**src/rtl/pixel_seq_ctrl.sv**
```systemverilog
// Acquisition sequencer for PIXEL_CONTROL: reset/store windows,
// optional trigger gating, then register-out and memory-set readout.
module pixel_seq_ctrl #(
    parameter int RESET_LEN   = 1,
    parameter int STORE_WIDTH = 76,
    parameter int REGOUT_LEN  = 10,
    parameter int MEM_PULSE   = 5,
    parameter int MEM_GAP     = 10,
    parameter int MAX_MEM     = 16,
    parameter int TIMEOUT     = 255
) (
    input  logic       CLK,
    input  logic       RST,
    input  logic       START,
    input  logic       ABORT,
    input  logic [3:0] NUM_SAMPLE,
    input  logic [3:0] READ_MEM_CFG,
    input  logic       COMP_MODE,
    input  logic       TRG_MODE_CFG,
    input  logic       TRG_DET,
    input  logic       PIX_RESET_BUSY,
    input  logic       MEM_SET_DONE,
    input  logic       LAST_MEM,
    output logic       PIX_RESET,
    output logic       PIX_STORE,
    output logic       COMP_EN_SEL,
    output logic       MEM_SET_EN,
    output logic       MEM_SET_CLR,
    output logic       REGOUT_EN,
    output logic [3:0] READ_MEM,
    output logic       BUSY,
    output logic       DONE,
    output logic       ERR,
    output logic [3:0] SAMPLE_CNT
);

    function automatic int max2(int a, int b);
        return (a > b) ? a : b;
    endfunction

    localparam int TMAX = max2(
        max2(max2(RESET_LEN, STORE_WIDTH), max2(REGOUT_LEN, MEM_PULSE)),
        max2(MEM_GAP, TIMEOUT));
    localparam int TW = $clog2(TMAX + 1);
    localparam int MW = $clog2(MAX_MEM + 1);

    typedef logic [TW-1:0] tmr_t;
    typedef logic [MW-1:0] mcnt_t;

    localparam tmr_t  RST_END   = tmr_t'(RESET_LEN - 1);
    localparam tmr_t  STO_END   = tmr_t'(STORE_WIDTH - 1);
    localparam tmr_t  ROUT_END  = tmr_t'(REGOUT_LEN - 1);
    localparam tmr_t  PULSE_END = tmr_t'(MEM_PULSE - 1);
    localparam tmr_t  GAP_END   = tmr_t'(MEM_GAP - 1);
    localparam tmr_t  TO_END    = tmr_t'(TIMEOUT - 1);
    localparam mcnt_t MEM_LIM   = mcnt_t'(MAX_MEM);

    typedef enum logic [3:0] {
        S_IDLE,
        S_ARM,
        S_RST_PULSE,
        S_STORE,
        S_STORE_END,
        S_SETTLE,
        S_REGOUT,
        S_MCLR,
        S_MGAP0,
        S_MSET,
        S_MGAP,
        S_FIN
    } state_t;

    state_t     state;
    state_t     next;
    tmr_t       tmr;
    mcnt_t      mem_cnt;
    logic       last_q;
    logic [3:0] cfg_num;
    logic [3:0] cfg_rm;
    logic       cfg_comp;
    logic       cfg_trg;

    logic       accept;
    logic       zero_start;
    logic [3:0] cnt_inc;
    logic       settle_ok;
    logic       settle_to;
    logic       mset_exit;
    logic       gap_end;

    logic       pix_reset_d;
    logic       pix_store_d;
    logic       comp_d;
    logic       mem_en_d;
    logic       mem_clr_d;
    logic       regout_d;
    logic [3:0] read_mem_d;
    logic       busy_d;
    logic       done_d;
    logic       err_d;
    logic       cfg_comp_n;
    logic [3:0] cfg_rm_n;

    always_comb begin
        accept     = (state == S_IDLE) && START && !ABORT
                     && (NUM_SAMPLE != 4'd0);
        zero_start = (state == S_IDLE) && START && !ABORT
                     && (NUM_SAMPLE == 4'd0);
        cnt_inc    = (SAMPLE_CNT == 4'hF) ? 4'hF : SAMPLE_CNT + 4'd1;
        settle_ok  = (state == S_SETTLE) && !PIX_RESET_BUSY;
        settle_to  = (state == S_SETTLE) && PIX_RESET_BUSY
                     && (tmr == TO_END);
        mset_exit  = (state == S_MSET)
                     && (MEM_SET_DONE || (tmr == PULSE_END));
        gap_end    = (state == S_MGAP) && (tmr == GAP_END);
    end

    // State register plus the registered command outputs.
    always_ff @(posedge CLK or posedge RST) begin
        if (RST) begin
            state       <= S_IDLE;
            PIX_RESET   <= 1'b0;
            PIX_STORE   <= 1'b0;
            COMP_EN_SEL <= 1'b0;
            MEM_SET_EN  <= 1'b0;
            MEM_SET_CLR <= 1'b0;
            REGOUT_EN   <= 1'b0;
            READ_MEM    <= 4'd0;
            BUSY        <= 1'b0;
            DONE        <= 1'b0;
            ERR         <= 1'b0;
        end else begin
            state       <= next;
            PIX_RESET   <= pix_reset_d;
            PIX_STORE   <= pix_store_d;
            COMP_EN_SEL <= comp_d;
            MEM_SET_EN  <= mem_en_d;
            MEM_SET_CLR <= mem_clr_d;
            REGOUT_EN   <= regout_d;
            READ_MEM    <= read_mem_d;
            BUSY        <= busy_d;
            DONE        <= done_d;
            ERR         <= err_d;
        end
    end

    always_comb begin
        next = state;
        if (ABORT) begin
            next = S_IDLE;
        end else begin
            unique case (state)
                S_IDLE:
                    if (accept) next = S_ARM;
                S_ARM:
                    if (!cfg_trg || TRG_DET) next = S_RST_PULSE;
                S_RST_PULSE:
                    if (tmr == RST_END) next = S_STORE;
                S_STORE:
                    if (tmr == STO_END) next = S_STORE_END;
                S_STORE_END:
                    next = S_SETTLE;
                S_SETTLE:
                    if (settle_ok)
                        next = (cnt_inc == cfg_num) ? S_REGOUT : S_ARM;
                    else if (settle_to)
                        next = S_IDLE;
                S_REGOUT:
                    if (tmr == ROUT_END) next = S_MCLR;
                S_MCLR:
                    if (tmr == PULSE_END) next = S_MGAP0;
                S_MGAP0:
                    if (tmr == GAP_END) next = S_MSET;
                S_MSET:
                    if (mset_exit) next = S_MGAP;
                S_MGAP:
                    if (gap_end)
                        next = (last_q || mem_cnt == MEM_LIM) ? S_FIN
                                                               : S_MSET;
                S_FIN:
                    next = S_IDLE;
                default:
                    next = S_IDLE;
            endcase
        end
    end

    // Outputs decode the next state so they line up with the state.
    always_comb begin
        cfg_comp_n  = accept ? COMP_MODE : cfg_comp;
        cfg_rm_n    = accept ? READ_MEM_CFG : cfg_rm;
        busy_d      = (next != S_IDLE);
        pix_reset_d = (next == S_RST_PULSE) || (next == S_STORE_END);
        pix_store_d = (next == S_RST_PULSE) || (next == S_STORE)
                      || (next == S_STORE_END);
        mem_en_d    = (next == S_MSET);
        mem_clr_d   = (next == S_MCLR);
        regout_d    = (next == S_REGOUT);
        comp_d      = busy_d && cfg_comp_n;
        read_mem_d  = busy_d ? cfg_rm_n : READ_MEM;
        done_d      = (next == S_FIN) || zero_start;
        err_d       = ERR;
        if (accept)
            err_d = 1'b0;
        if (!ABORT && (settle_to
            || (gap_end && !last_q && mem_cnt == MEM_LIM)))
            err_d = 1'b1;
    end

    always_ff @(posedge CLK or posedge RST) begin
        if (RST) begin
            tmr        <= '0;
            mem_cnt    <= '0;
            last_q     <= 1'b0;
            cfg_num    <= 4'd0;
            cfg_rm     <= 4'd0;
            cfg_comp   <= 1'b0;
            cfg_trg    <= 1'b0;
            SAMPLE_CNT <= 4'd0;
        end else begin
            if (next != state || state == S_IDLE || state == S_ARM)
                tmr <= '0;
            else
                tmr <= tmr + tmr_t'(1);
            if (accept) begin
                cfg_num  <= NUM_SAMPLE;
                cfg_rm   <= READ_MEM_CFG;
                cfg_comp <= COMP_MODE;
                cfg_trg  <= TRG_MODE_CFG;
            end
            if (accept)
                SAMPLE_CNT <= 4'd0;
            else if (settle_ok && !ABORT)
                SAMPLE_CNT <= cnt_inc;
            if (state == S_REGOUT)
                mem_cnt <= '0;
            else if (mset_exit && !ABORT)
                mem_cnt <= mem_cnt + mcnt_t'(1);
            if (mset_exit)
                last_q <= LAST_MEM;
        end
    end

endmodule
```
**config.mk**
```make
export PLATFORM = asap7
export DESIGN_NAME = pixel_seq_ctrl
export DESIGN_NICKNAME = d
export VERILOG_FILES = /design/src/rtl/pixel_seq_ctrl.sv
export SDC_FILE = /design/constraint.sdc
export NUM_CORES = 1
export LEC_CHECK = 0
export ABC_AREA = 1
export BUFFER_PORTS_ARGS = -buffer_cell BUFx2_ASAP7_75t_R
export CORE_MARGIN = 0.5
export CORE_UTILIZATION = 55
export CORNER = TC
export DETAILED_ROUTE_END_ITERATION = 10
export PLACE_DENSITY_LB_ADDON = 0.1
export SYNTH_ARGS = -nofsm -noshare
export SYNTH_HDL_FRONTEND = slang
export SYNTH_SLANG_ARGS = --single-unit
```
**constraint.sdc**
```tcl
# times in ps, capacitances in fF
create_clock -name CLK -period 460 [get_ports CLK]
set_input_delay 46 -clock CLK [delete_from_list [all_inputs] [get_ports CLK]]
set_output_delay 46 -clock CLK [all_outputs]
set_load 1 [all_outputs]
```
==> reports/metrics.json, run 1 <==
{
  "critical_path": {
    "cp-startpoint": "tmr[4]",
    "reg2reg_slack_ps": 79,
    "crit_path_end": "COMP_EN_SEL",
    "reg2regPathDepth": 13,
    "cp-start-kind": "register",
    "cp_slowest_cell": "DFFASRHQNx1_ASAP7_75t_R",
    "required_ps": 505,
    "path_max_fanout": 5,
    "r2r_start": "tmr[4]",
    "r2r_end": "COMP_EN_SEL",
    "critical-path-max-stage-delay_ps": 83,
    "timing.critical_path.cells": "NAND2x1 -> NOR2x1 -> INVx1 -> NOR2x1 -> AND2x2 -> NOR2x1 -> NOR2x1 -> NAND2x1 -> OAI21x1 -> NAND2x2 -> INVx4 -> NAND2x2 -> AND2x4",
    "cp_common_cell": "NOR2x1_ASAP7_75t_R",
    "arrival_ps": 426,
    "setup.worst_path.class": "reg -> reg",
    "worstSetupEndpointType": "register"
  },
  "drt": {
    "drt_wl_total_um": 685,
    "post_route_m2_wirelength_um": 273,
    "antenna_violating_nets_post_route": 0,
    "post-route-drc-count": 0,
    "num_vias": 2769,
    "m4RoutedLength_um": 44,
    "m3_wirelength_um": 347,
    "first_pass_iters": 2,
    "drt-initial-drc-count": 52,
    "post_drt_via_cell_ratio": 5.94,
    "wire_per_inst_um": 1.47
  },
  "layout": {
    "design.final.nets": 419,
    "final.fill_count": 421,
    "diodes": 0,
    "area.growth.synth_to_final_pct": 16.7,
    "final_layout_size_suffix_gt1_frac": 0.249
  },
  "floorplanning": {
    "fp.dieH_um": 9.81,
    "placeableCoreArea_um2": 75.6,
    "io_pins": 35,
    "fp.dieArea_um2": 96.2,
    "rows": 32,
    "floorplan.initialDensity": 0.565,
    "die_x_um": 9.81
  },
  "clocking": {
    "numClockSinks": 45,
    "clock_tree.root_cell": "BUFx2_ASAP7_75t_R",
    "cts-resized-gates": 0,
    "cts_max_path_buffers": 2,
    "cts.reportedPaths.clkPinSlew_ps": 44,
    "cts_inserted_buffers": 5,
    "clk_latency_ps": 59,
    "cts-htree-levels": 2,
    "cts_tree": "done"
  },
  "flow_run": {
    "drv.max_cap_violation_count": 0
  },
  "pwr": {
    "leakage_nw": 35.3,
    "power_mw": 0.262,
    "vdd_ir_drop_max_mv": 1.79,
    "power.density_cell_area_nw_per_um2": 5260
  },
  "status": {
    "run_status": "complete, no violations"
  },
  "timing": {
    "finalHoldViolations": 0,
    "finalWorstPathRequiredPeriod_ps": 381,
    "slew-limit-headroom": 0.372,
    "number_of_max_slew_violations_in_the_final_report": 0,
    "rsz0062_at_grt": "no",
    "worstMarginPinSlew_ps": 201,
    "setup_total_negative_slack_ps": 0,
    "worst_hold_slack_ps": 4.28,
    "skew_ps": 7.76,
    "finalSetupViolCount": 0,
    "final_min_period_over_clock_period": 0.829,
    "achievable-frequency_ghz": 2.62
  },
  "min_path": {
    "worst_min_path_class": "in -> reg"
  },
  "logic_synthesis": {
    "post_synth_num_cell_types": 33,
    "synth-seq-area-share": 0.400,
    "synthesis.yosys.warnings": 1,
    "avgSynthCellArea_um2": 0.135,
    "post_synth_inst_count": 316,
    "yosys_most_used_dff": "DFFASRHQNx1_ASAP7_75t_R",
    "synth_async_sr_flop_share": 1.00,
    "yosys_register_bits": 45,
    "synth.cell_area_um2": 42.7
  },
  "placed_design": {
    "hpwlAfterDp_um": 530,
    "port_buffers": 34,
    "globalplace.congestion": 0.551
  },
  "global_routing": {
    "grt_pass1_vias": 2582,
    "gr-total-overflow": 0,
    "grt_max_degree": 46,
    "grt_pass1_wl_um": 1160,
    "grt_util_all_layers": 0.0922
  }
}
==> critical path, delay by kind of cell, from the launching register on <==
kind / cells / cell delay (ps)
AO/OA/AOI/OAI: 1 / 25
buffers and inverters: 2 / 39
flip-flops: 1 / 83
AND/OR/NAND/NOR: 10 / 219
==> sequential cells by signal (all words and copies together) (netlist names), 4 cells and up <==
signal,flops
tmr,8
mem_cnt,5
READ_MEM,4
SAMPLE_CNT,4
cfg_num,4
cfg_rm,4
state,4
==> report_power, final <==
group	internal, mW	switching, mW
clock	0.0155	0.0429
sequential	0.103	0.0103
combinational	0.0361	0.0539
total	0.155	0.107
==> layout by cell type (no fill, tap or decap) <==
cell type and instances:
AND2x2_ASAP7_75t_R 10, AND2x4_ASAP7_75t_R 1, AND3x1_ASAP7_75t_R 8, AND4x1_ASAP7_75t_R 1, AO21x1_ASAP7_75t_R 16, AO22x1_ASAP7_75t_R 2
AO31x2_ASAP7_75t_R 1, AO32x1_ASAP7_75t_R 4, AOI21x1_ASAP7_75t_R 9, BUFx2_ASAP7_75t_R 45, BUFx3_ASAP7_75t_R 1, CKINVDCx5p33_ASAP7_75t_R 1
DFFASRHQNx1_ASAP7_75t_R 45, INVx1_ASAP7_75t_R 40, INVx2_ASAP7_75t_R 11, INVx3_ASAP7_75t_R 2, INVx4_ASAP7_75t_R 3, INVx5_ASAP7_75t_R 1
NAND2x1_ASAP7_75t_R 38, NAND2x2_ASAP7_75t_R 7, NAND3x1_ASAP7_75t_R 7, NOR2x1_ASAP7_75t_R 49, NOR2x2_ASAP7_75t_R 3, NOR3x1_ASAP7_75t_R 12
OA211x2_ASAP7_75t_R 1, OA21x2_ASAP7_75t_R 4, OAI21x1_ASAP7_75t_R 14, OAI22x1_ASAP7_75t_R 2, OR2x2_ASAP7_75t_R 1, OR3x1_ASAP7_75t_R 6
OR4x1_ASAP7_75t_R 1, TIEHIx1_ASAP7_75t_R 45, XNOR2x2_ASAP7_75t_R 2, XOR2x1_ASAP7_75t_R 3, XOR2x2_ASAP7_75t_R 6
==> cells by family after synthesis <==
| kind of cell | share of synthesized area |
|---|---|
| compound gates | 0.137 |
| buf+inv | 0.0762 |
| simple gates | 0.343 |
| xor+xnor | 0.0424 |
| other cells | 0.00102 |
| flops | 0.400 |
==> per-stage QoR <==
step           instance area [um^2]  cells   util  worst slack, ps
6_report                       49.8    466  0.659             78.8
5_1_grt                        49.8    466  0.659             65.0
4_1_cts                        49.7    465  0.658             78.4
3_5_place_dp                   48.5    452  0.642             86.1
3_3_place_gp                   48.5    452  0.642             89.5
2_1_floorplan                  44.6    360      -              113
==> how the worst min path moves through the flow <==
stage	from	end	slack [ps]	cells after the start
finish	NUM_SAMPLE[1]	cfg_num[1]	4	2
global route	NUM_SAMPLE[1]	cfg_num[1]	1	2
CTS	NUM_SAMPLE[1]	cfg_num[1]	1	2
detailed placement	mem_cnt[4]	mem_cnt[4]	57	1
global placement	mem_cnt[4]	mem_cnt[4]	57	1
floorplan	ABORT	state[2]	49	1
==> routing by layer <==
metal / track usage / vias up / share of wire
M1: - / 1108 / -
M2: 0.223 / 1512 / 0.40
M3: 0.184 / 120 / 0.51
M4: 0.0185 / 29 / 0.064
M5: 0.0253 / 0 / 0.028
M6: 0 / 0 / 0
M7: 0 / - / 0
==> timing repair <==
item	in CTS	in global routing
setup buffers	0	0
hold buffers	5	1
hold endpoints to repair	5	1
==> final cells by class <==
class	count	area, um^2	area share
flip-flops and latches	45	17.1	0.343
repair buffers	41	3.00	0.0603
tie cells	45	1.97	0.0395
well taps	64	1.87	0.0375
inverters	55	2.71	0.0544
clock inverters	3	0.510	0.0102
multi-input cells	208	22.3	0.448
clock buffers	5	0.365	0.00732
==> cell usage after synthesis, types with 2 or more instances <==
master	count	area, um^2
AND2x2_ASAP7_75t_R	10	0.875
AND3x1_ASAP7_75t_R	8	0.700
AO21x1_ASAP7_75t_R	16	1.40
AO22x1_ASAP7_75t_R	2	0.262
AO32x1_ASAP7_75t_R	4	0.467
AOI21x1_ASAP7_75t_R	9	1.05
BUFx2_ASAP7_75t_R	6	0.437
DFFASRHQNx1_ASAP7_75t_R	45	17.1
INVx1_ASAP7_75t_R	41	1.79
INVx2_ASAP7_75t_R	10	0.583
INVx3_ASAP7_75t_R	2	0.146
INVx4_ASAP7_75t_R	2	0.175
NAND2x1_ASAP7_75t_R	38	3.32
NAND2x2_ASAP7_75t_R	7	1.02
NAND3x1_ASAP7_75t_R	7	1.12
NOR2x1_ASAP7_75t_R	49	4.29
NOR2x2_ASAP7_75t_R	3	0.437
NOR3x1_ASAP7_75t_R	12	1.92
OA21x2_ASAP7_75t_R	4	0.408
OAI21x1_ASAP7_75t_R	14	1.63
OAI22x1_ASAP7_75t_R	2	0.292
OR3x1_ASAP7_75t_R	6	0.525
XNOR2x2_ASAP7_75t_R	2	0.321
XOR2x1_ASAP7_75t_R	3	0.525
XOR2x2_ASAP7_75t_R	6	0.962
No activity file was read; power rests on OpenSTA's default activity.
==> run 2, diff against run 1 <==
ABC_AREA = 0   (was 1)
CORE_UTILIZATION = 53   (was 55)
clock period = 340 ps   (was 460 ps; I/O delays follow)
==> reports/metrics.json, run 2 <==
{
  "pwr": {
    "comb_power_share": {"value": 0.372, "change": "+0.028"},
    "power.sequential.fraction": {"value": 0.406, "change": "-0.027"},
    "leakage": {"value": 44.6, "unit": "nW", "change": "+26%"},
    "power": {"value": 0.361, "unit": "mW", "change": "+38%"},
    "vdd_ir_drop_max": {"value": 2.43, "unit": "mV", "change": "+36%"},
    "pwr-share-clk": {"value": 0.222, "change": "about the same"},
    "sw_frac_of_total": {"value": 0.379, "change": "-0.0300"},
    "intPower": {"value": 0.224, "unit": "mW", "change": "+45%"},
    "netSwitchingPower": {"value": 0.137, "unit": "mW", "change": "+28%"},
    "power.density_cell_area": {"value": 6930, "unit": "nW/um^2", "change": "+32%"}
  },
  "critical_path": {
    "reg2reg_slack": {"value": -14, "unit": "ps", "change": "-93 ps"},
    "path_max_fanout": {"value": 8, "change": "+3"},
    "cp-start-kind": "register",
    "r2r_end": "tmr[3]",
    "setup.worst_path.class": "reg -> reg",
    "arrival": {"value": 396, "unit": "ps", "change": "-31 ps"},
    "reg2regPathDepth": {"value": 7, "change": "-6"},
    "r2r_start": "state[0]",
    "worstSetupEndpointType": "register",
    "required": {"value": 382, "unit": "ps", "change": "-123 ps"}
  },
  "drt": {
    "post-route-drc-count": {"value": 0, "change": "unchanged"},
    "num_vias": {"value": 3082, "change": "+11%"},
    "antenna_violating_nets_post_route": {"value": 0, "change": "unchanged"},
    "m3_wirelength": {"value": 377, "unit": "um", "change": "+8.6%"},
    "post_route_m2_wirelength": {"value": 315, "unit": "um", "change": "+15%"},
    "post_drt_via_cell_ratio": {"value": 6.39, "change": "+7.6%"},
    "drt-initial-drc-count": {"value": 47, "change": "-9.6%"},
    "first_pass_iters": {"value": 3, "change": "+1"},
    "wire_per_inst": {"value": 1.57, "unit": "um", "change": "+6.6%"},
    "drt_wl_total": {"value": 755, "unit": "um", "change": "+10%"},
    "m4RoutedLength": {"value": 48, "unit": "um", "change": "+9.1%"}
  },
  "logic_synthesis": {
    "most_repeated_cell_in_the_gate_level_netlist_after_synthesis": "DFFASRHQNx1_ASAP7_75t_R",
    "synth-seq-area-share": {"value": 0.415, "change": "+0.0153"},
    "ys_top_cells_by_area": "DFFASRHQNx1_ASAP7_75t_R 42%, OA21x2_ASAP7_75t_R 4.5%, NOR2x1_ASAP7_75t_R 4.3%",
    "synthesis.yosys.warnings": {"value": 1, "change": "unchanged"},
    "synth.cell_area": {"value": 41.1, "unit": "um^2", "change": "-3.7%"},
    "yosys_most_used_dff": "DFFASRHQNx1_ASAP7_75t_R",
    "post_synth_num_cell_types": {"value": 41, "change": "+24%"},
    "synth_top_area_cell": "DFFASRHQNx1_ASAP7_75t_R",
    "post_synth_inst_count": {"value": 288, "change": "-8.9%"},
    "avgSynthCellArea": {"value": 0.143, "unit": "um^2", "change": "+5.7%"},
    "yosys_register_bits": {"value": 45, "change": "unchanged"},
    "synth_commonest_cells": "45 x DFFASRHQNx1_ASAP7_75t_R, 33 x INVx1_ASAP7_75t_R, 20 x NOR2x1_ASAP7_75t_R",
    "synth_top_area_share": {"value": 0.415, "change": "+0.0153"},
    "synth_async_sr_flop_share": {"value": 1.00, "change": "unchanged"}
  },
  "clocking": {
    "clk_latency": {"value": 59, "unit": "ps", "change": "about the same"},
    "numClockSinks": {"value": 45, "change": "unchanged"},
    "cts-htree-levels": {"value": 2, "change": "unchanged"},
    "clock_tree.root_cell": "BUFx2_ASAP7_75t_R",
    "cts_tree": "done",
    "cts_inserted_buffers": {"value": 5, "change": "unchanged"},
    "cts_max_path_buffers": {"value": 2, "change": "unchanged"},
    "cts.reportedPaths.clkPinSlew": {"value": 49, "unit": "ps", "change": "+5 ps"}
  },
  "global_routing": {
    "gr-total-overflow": {"value": 0, "change": "unchanged"},
    "grt_pass1_vias": {"value": 2823, "change": "+9.3%"},
    "grt_pass1_wl": {"value": 1270, "unit": "um", "change": "+9.5%"},
    "grt_max_degree": {"value": 46, "change": "unchanged"},
    "grt_util_all_layers": {"value": 0.100, "change": "+0.00790"}
  },
  "layout": {
    "diodes": {"value": 0, "change": "unchanged"},
    "reg.largest.list": "tmr (8), mem_cnt (5)",
    "area.growth.synth_to_final_pct": 26.8,
    "largest_reg_flops": {"value": 8, "change": "unchanged"},
    "mostFrequentLayoutCell": "BUFx2_ASAP7_75t_R",
    "final_layout_size_suffix_gt1_frac": {"value": 0.409, "change": "+0.160"},
    "final_instance_count_without_filler_cells": {"value": 482, "change": "+3.4%"},
    "layout.cells.most_common_list": "49 x BUFx2_ASAP7_75t_R, 45 x DFFASRHQNx1_ASAP7_75t_R, 45 x TIEHIx1_ASAP7_75t_R",
    "design.final.nets": {"value": 435, "change": "+3.8%"},
    "largest-register": "tmr"
  },
  "floorplanning": {
    "rows": {"value": 32, "change": "unchanged"},
    "fp.dieH": {"value": 9.81, "unit": "um", "change": "about the same"},
    "die_x": {"value": 9.81, "unit": "um", "change": "about the same"},
    "floorplan.initialDensity": {"value": 0.544, "change": "-0.0208"},
    "fp.dieArea": {"value": 96.2, "unit": "um^2", "change": "about the same"},
    "io_pins": {"value": 35, "change": "unchanged"},
    "placeableCoreArea": {"value": 75.6, "unit": "um^2", "change": "unchanged"}
  },
  "placed_design": {
    "place_ws": {"value": -13.4, "unit": "ps", "change": "-99.5 ps"},
    "hpwlAfterDp": {"value": 563, "unit": "um", "change": "+6.2%"},
    "port_buffers": {"value": 34, "change": "unchanged"},
    "dp_cells": {"value": 453, "change": "+0.22%"},
    "globalplace.congestion": {"value": 0.544, "change": "-1.3%"}
  },
  "timing": {
    "skew": {"value": 7.23, "unit": "ps", "change": "-0.534 ps"},
    "finalHoldViolations": {"value": 0, "change": "unchanged"},
    "rsz0062_at_grt": "yes",
    "finalWorstPathRequiredPeriod": {"value": 354, "unit": "ps", "change": "-27.5 ps"},
    "final_min_period_over_clock_period": {"value": 1.04, "change": "+0.212"},
    "slew-limit-headroom": {"value": 0.394, "change": "+0.0220"},
    "post_route_setup_slack": {"value": -13.8, "unit": "ps", "change": "-92.5 ps"},
    "number_of_max_slew_violations_in_the_final_report": {"value": 0, "change": "unchanged"},
    "worstMarginPinSlew": {"value": 194, "unit": "ps", "change": "-7.03 ps"},
    "worst_hold_slack": {"value": 1.22, "unit": "ps", "change": "-3.06 ps"},
    "finalSetupViolCount": {"value": 17, "change": "+17"},
    "achievable-frequency": {"value": 2.83, "unit": "GHz", "change": "+7.8%"}
  },
  "min_path": {
    "worst_min_path_class": "in -> reg",
    "hold-path-cell-count": {"value": 3, "change": "+1"},
    "worst_hold_start": "ABORT",
    "hold_end": "mem_cnt[0]"
  },
  "status": {
    "run_status": "finished with violations",
    "violations": "negative setup slack"
  },
  "flow_run": {
    "drv.max_cap_violation_count": {"value": 0, "change": "unchanged"}
  }
}
## run 2: changes by cell type after synthesis, moves of 8 or more
cell | before | now
OR2x2_ASAP7_75t_R | 1 | 9
OA211x2_ASAP7_75t_R | 1 | 10
AND4x1_ASAP7_75t_R | 1 | 9
OA21x2_ASAP7_75t_R | 4 | 18
INVx2_ASAP7_75t_R | 10 | 2
NOR2x1_ASAP7_75t_R | 49 | 20
NOR3x1_ASAP7_75t_R | 12 | 2
NAND2x1_ASAP7_75t_R | 38 | 14
INVx1_ASAP7_75t_R | 41 | 33
OR3x1_ASAP7_75t_R | 6 | 16
## run 2: final cells by class
class	count	area, um^2
multi-input combinational	192	21.1
tap	64	1.87
sequential	45	17.1
clock inverter	3	0.321
timing repair buffer	93	7.87
tie	45	1.97
inverter	35	1.59
clock buffer	5	0.365
fill	455	23.5
## run 2: through the flow
stage,utilization,TNS [ps],instance area [um^2]
5_1_grt,0.689,-289,52.1
6_report,0.689,-146,52.1
3_3_place_gp,0.656,-35.2,49.6
3_5_place_dp,0.656,-58.9,49.6
4_1_cts,0.681,-75.8,51.5
2_1_floorplan,-,0,43.0
## run 2: logic make-up (layout without fill, tap and decap cells)
logic type             after synthesis  after routing  share of synthesized area
buffers and inverters               50            136                     0.0717
AND/OR/NAND/NOR                    113            113                      0.268
other                                1             45                    0.00106
flip-flops                          45             45                      0.415
XOR/XNOR                             9              9                     0.0351
AO/OA/AOI/OAI                       70             70                      0.209
## run 2: what timing repair did
item / 4_1_cts / 5_1_grt
endpoints found under the setup margin: 16 / 19
resized for setup: 2 / 1
pin swaps: 8 / 9
gates cloned: 0 / 0
hold buffers: 10 / 0
setup buffers: 4 / 7
hold endpoints to repair: 10 / 0
## run 2: per-layer routing
layer	vias up	part of all wire	global-route usage
M6	0	0	0
M2	1703	0.42	0.249
M5	0	0.017	0.0201
M1	1225	-	-
M3	134	0.50	0.199
M7	-	0	0
M4	20	0.064	0.0210
## run 2: worst max-delay path by stage
stage,from,end,depth (start not counted)
global route,state[0],tmr[3],7
finish,state[0],tmr[3],7
detailed placement,tmr[4],READ_MEM[3],8
floorplan,tmr[1],READ_MEM[0],9
global placement,tmr[4],READ_MEM[3],8
CTS,tmr[4],READ_MEM[0],8
## run 2: critical path: stages (launching register included)
cell and delay, ps:
DFFASRHQNx1_ASAP7_75t_R 88, BUFx6f_ASAP7_75t_R 31, OR4x2_ASAP7_75t_R 46, OAI22x1_ASAP7_75t_R 18
AOI221x1_ASAP7_75t_R 17, OA211x2_ASAP7_75t_R 57, NOR3x1_ASAP7_75t_R 38, OA211x2_ASAP7_75t_R 38
## run 2: power groups by stage
stage	Clock [mW]	Sequential (mW)	Combinational, mW
6_report	0.0803	0.146	0.134
5_1_grt	0.0859	0.148	0.141
4_1_cts	0.0818	0.147	0.133
3_5_place_dp	0	0.151	0.126
3_3_place_gp	0	0.151	0.125
2_1_floorplan	0	0.150	0.0957
==> run 3, diff against run 2 <==
CORE_UTILIZATION = 55   (was 53)
clock period = 370 ps   (was 340 ps; I/O delays follow)
==> reports/metrics.json, run 3 (synthesis gave the netlist of run 2 again) <==
{
  "critical_path": {
    "setup.worst_path.class": "reg -> reg",
    "cp-start-kind": "register",
    "required": {"value": 410, "unit": "ps", "change": "+28 ps"},
    "critical-path-max-stage-delay": {"value": 80, "unit": "ps", "change": "-8 ps"},
    "r2r_start": "state[2]",
    "path_max_fanout": {"value": 11, "change": "+3"},
    "arrival": {"value": 405, "unit": "ps", "change": "+9 ps"},
    "timing.critical_path.cells": "BUFx3 -> OR4x2 -> OAI22x1 -> AOI221x1 -> OA211x2 -> NOR3x1 -> OA211x2",
    "worstSetupEndpointType": "register",
    "cp_common_cell": "OA211x2_ASAP7_75t_R",
    "cp_slowest_cell": "DFFASRHQNx1_ASAP7_75t_R",
    "cp-startpoint": "state[2]"
  },
  "clocking": {
    "cts-htree-levels": {"value": 2, "change": "unchanged"},
    "clock_tree.root_cell": "BUFx2_ASAP7_75t_R",
    "cts_tree": "done",
    "numClockSinks": {"value": 45, "change": "unchanged"},
    "cts-resized-gates": {"value": 0, "change": "-2"},
    "cts_inserted_buffers": {"value": 5, "change": "unchanged"},
    "setup_fix_bufs_post_cts": {"value": 0, "change": "-4"},
    "cts_max_path_buffers": {"value": 2, "change": "unchanged"},
    "clk_latency": {"value": 58, "unit": "ps", "change": "-2 ps"},
    "cts.reportedPaths.clkPinSlew": {"value": 46, "unit": "ps", "change": "-3 ps"}
  },
  "drt": {
    "post_drt_via_cell_ratio": {"value": 6.63, "change": "+3.7%"},
    "post-route-drc-count": {"value": 0, "change": "unchanged"},
    "num_vias": {"value": 2944, "change": "-4.5%"},
    "drt_wl_total": {"value": 711, "unit": "um", "change": "-5.8%"},
    "drt-initial-drc-count": {"value": 56, "change": "+19%"},
    "wire_per_inst": {"value": 1.60, "unit": "um", "change": "+2.2%"},
    "first_pass_iters": {"value": 4, "change": "+1"},
    "antenna_violating_nets_post_route": {"value": 0, "change": "unchanged"}
  },
  "global_routing": {
    "gr-total-overflow": {"value": 0, "change": "unchanged"},
    "grt_pass1_vias": {"value": 2709, "change": "-4.0%"},
    "grt_util_all_layers": {"value": 0.102, "change": "+0.00168"},
    "grt_max_degree": {"value": 46, "change": "unchanged"},
    "grt_pass1_wl": {"value": 1200, "unit": "um", "change": "-5.0%"}
  },
  "status": {
    "run_status": "complete, no violations"
  },
  "timing": {
    "rsz0062_at_grt": "yes",
    "worst_hold_slack": {"value": 3.07, "unit": "ps", "change": "+1.85 ps"},
    "skew": {"value": 7.71, "unit": "ps", "change": "+0.478 ps"},
    "slew-limit-headroom": {"value": 0.405, "change": "+0.0104"},
    "worstMarginPinSlew": {"value": 191, "unit": "ps", "change": "-3.31 ps"},
    "finalHoldViolations": {"value": 0, "change": "unchanged"},
    "finalWorstPathRequiredPeriod": {"value": 364, "unit": "ps", "change": "+10.5 ps"},
    "achievable-frequency": {"value": 2.75, "unit": "GHz", "change": "-2.9%"},
    "finalSetupViolCount": {"value": 0, "change": "-17"},
    "post_route_setup_slack": {"value": 5.74, "unit": "ps", "change": "+19.5 ps"},
    "final_min_period_over_clock_period": {"value": 0.984, "change": "-0.0560"},
    "number_of_max_slew_violations_in_the_final_report": {"value": 0, "change": "unchanged"}
  },
  "pwr": {
    "sw_frac_of_total": {"value": 0.377, "change": "-0.00171"},
    "leakage": {"value": 36.6, "unit": "nW", "change": "-18%"},
    "vdd_ir_drop_max": {"value": 1.94, "unit": "mV", "change": "-20%"},
    "power.density_cell_area": {"value": 6470, "unit": "nW/um^2", "change": "-6.6%"},
    "intPower": {"value": 0.195, "unit": "mW", "change": "-13%"},
    "netSwitchingPower": {"value": 0.118, "unit": "mW", "change": "-14%"},
    "power": {"value": 0.314, "unit": "mW", "change": "-13%"},
    "power.sequential.fraction": {"value": 0.430, "change": "+0.024"},
    "comb_power_share": {"value": 0.354, "change": "-0.018"},
    "pwr-share-clk": {"value": 0.215, "change": "-0.007"}
  },
  "floorplanning": {
    "placeableCoreArea": {"value": 71.9, "unit": "um^2", "change": "-4.9%"},
    "floorplan.initialDensity": {"value": 0.572, "change": "+0.0281"},
    "die_x": {"value": 9.64, "unit": "um", "change": "-1.7%"},
    "io_pins": {"value": 35, "change": "unchanged"},
    "fp.dieH": {"value": 9.64, "unit": "um", "change": "-1.7%"},
    "rows": {"value": 31, "change": "-3.1%"},
    "fp.dieArea": {"value": 93.0, "unit": "um^2", "change": "-3.3%"}
  },
  "min_path": {
    "worst_hold_start": "ABORT",
    "worst_min_path_class": "in -> reg"
  },
  "layout": {
    "final_layout_size_suffix_gt1_frac": {"value": 0.348, "change": "-0.0609"},
    "design.final.nets": {"value": 399, "change": "-8.3%"},
    "layout.cells.most_common_list": "49 x BUFx2_ASAP7_75t_R, 45 x DFFASRHQNx1_ASAP7_75t_R, 45 x TIEHIx1_ASAP7_75t_R",
    "reg.largest.list": "tmr (8), mem_cnt (5)",
    "diodes": {"value": 0, "change": "unchanged"},
    "mostFrequentLayoutCell": "BUFx2_ASAP7_75t_R",
    "area.growth.synth_to_final_pct": 18.0,
    "final.fill_count": {"value": 419, "change": "-7.9%"},
    "largest_reg_flops": {"value": 8, "change": "unchanged"},
    "largest-register": "tmr"
  },
  "placed_design": {
    "globalplace.congestion": {"value": 0.551, "change": "+1.2%"},
    "port_buffers": {"value": 34, "change": "unchanged"},
    "place_ws": {"value": 15.7, "unit": "ps", "change": "+29.1 ps"},
    "hpwlAfterDp": {"value": 541, "unit": "um", "change": "-3.9%"}
  },
  "flow_run": {
    "drv.max_cap_violation_count": {"value": 0, "change": "unchanged"}
  }
}
-- run 3: cell count changes in the layout (fill, tap and decap cells not counted) --
cell                previous run  this run
INVx3_ASAP7_75t_R              0         1
AND3x2_ASAP7_75t_R             1         0
BUFx6f_ASAP7_75t_R             6         1
INVx2_ASAP7_75t_R              4         3
BUFx3_ASAP7_75t_R             42        12
INVx5_ASAP7_75t_R              0         1
AND3x1_ASAP7_75t_R            11        12
INVx6_ASAP7_75t_R              2         0
BUFx4f_ASAP7_75t_R             1         0
INVx1_ASAP7_75t_R             31        32
-- run 3: critical path: cells and delay by family, from the launching register on --
family / cells / cell delay, ps
AO/OA/AOI/OAI: 4 / 137
buffers and inverters: 1 / 37
flip-flops: 1 / 80
AND/OR/NAND/NOR: 2 / 91
-- run 3: metrics by stage --
| stage | cells | setup TNS (ps) | cell area, um^2 | util |
|---|---|---|---|---|
| 2_1_floorplan | 332 | 0 | 43.0 | - |
| 3_3_place_gp | 426 | 0 | 47.1 | 0.656 |
| 3_5_place_dp | 426 | 0 | 47.1 | 0.656 |
| 4_1_cts | 444 | 0 | 48.5 | 0.675 |
| 5_1_grt | 444 | -3.56 | 48.5 | 0.675 |
| 6_report | 444 | 0 | 48.5 | 0.675 |
-- run 3: cell type report --
cell class / instances / area [um^2] / area share
repair buffers: 57 / 4.40 / 0.0908
tie cells: 45 / 1.97 / 0.0406
clock buffers: 5 / 0.365 / 0.00752
well taps: 62 / 1.81 / 0.0373
flip-flops and latches: 45 / 17.1 / 0.352
clock inverters: 3 / 0.262 / 0.00541
multi-input cells: 192 / 21.1 / 0.434
inverters: 35 / 1.57 / 0.0325
-- run 3: worst paths after layout --
path / endpoint / slack, ps / cells after the start
hold / removal: mem_cnt[0] / 3 / 3
setup reg to reg: tmr[7] / 6 / 7
min in group asynchronous: mem_cnt[3] / 17 / 2
max in group asynchronous: SAMPLE_CNT[0] / 310 / 2
hold reg to reg: cfg_trg / 67 / 2
setup / recovery: tmr[7] / 6 / 7
-- run 3: metal layers --
layer  global-route usage  vias to the layer above  wire length [um]
M7                      0                        -                 0
M6                      0                        0                 0
M5                 0.0260                        0                13
M4                 0.0200                       23                63
M3                  0.204                      170               357
M2                  0.248                     1598               277
M1                      -                     1153                 -
-- run 3: repair_timing --
action | in CTS | in global routing
endpoints found under the hold margin | 10 | 0
hold buffers | 10 | 0
setup endpoints to repair | 0 | 7
-- run 3: power groups by stage --
stage / Clock, mW / Combinational, mW / Sequential (mW)
6_report: 0.0676 / 0.111 / 0.135
5_1_grt: 0.0727 / 0.117 / 0.136
4_1_cts: 0.0695 / 0.111 / 0.135
3_5_place_dp: 0 / 0.109 / 0.139
3_3_place_gp: 0 / 0.108 / 0.139
2_1_floorplan: 0 / 0.0879 / 0.138
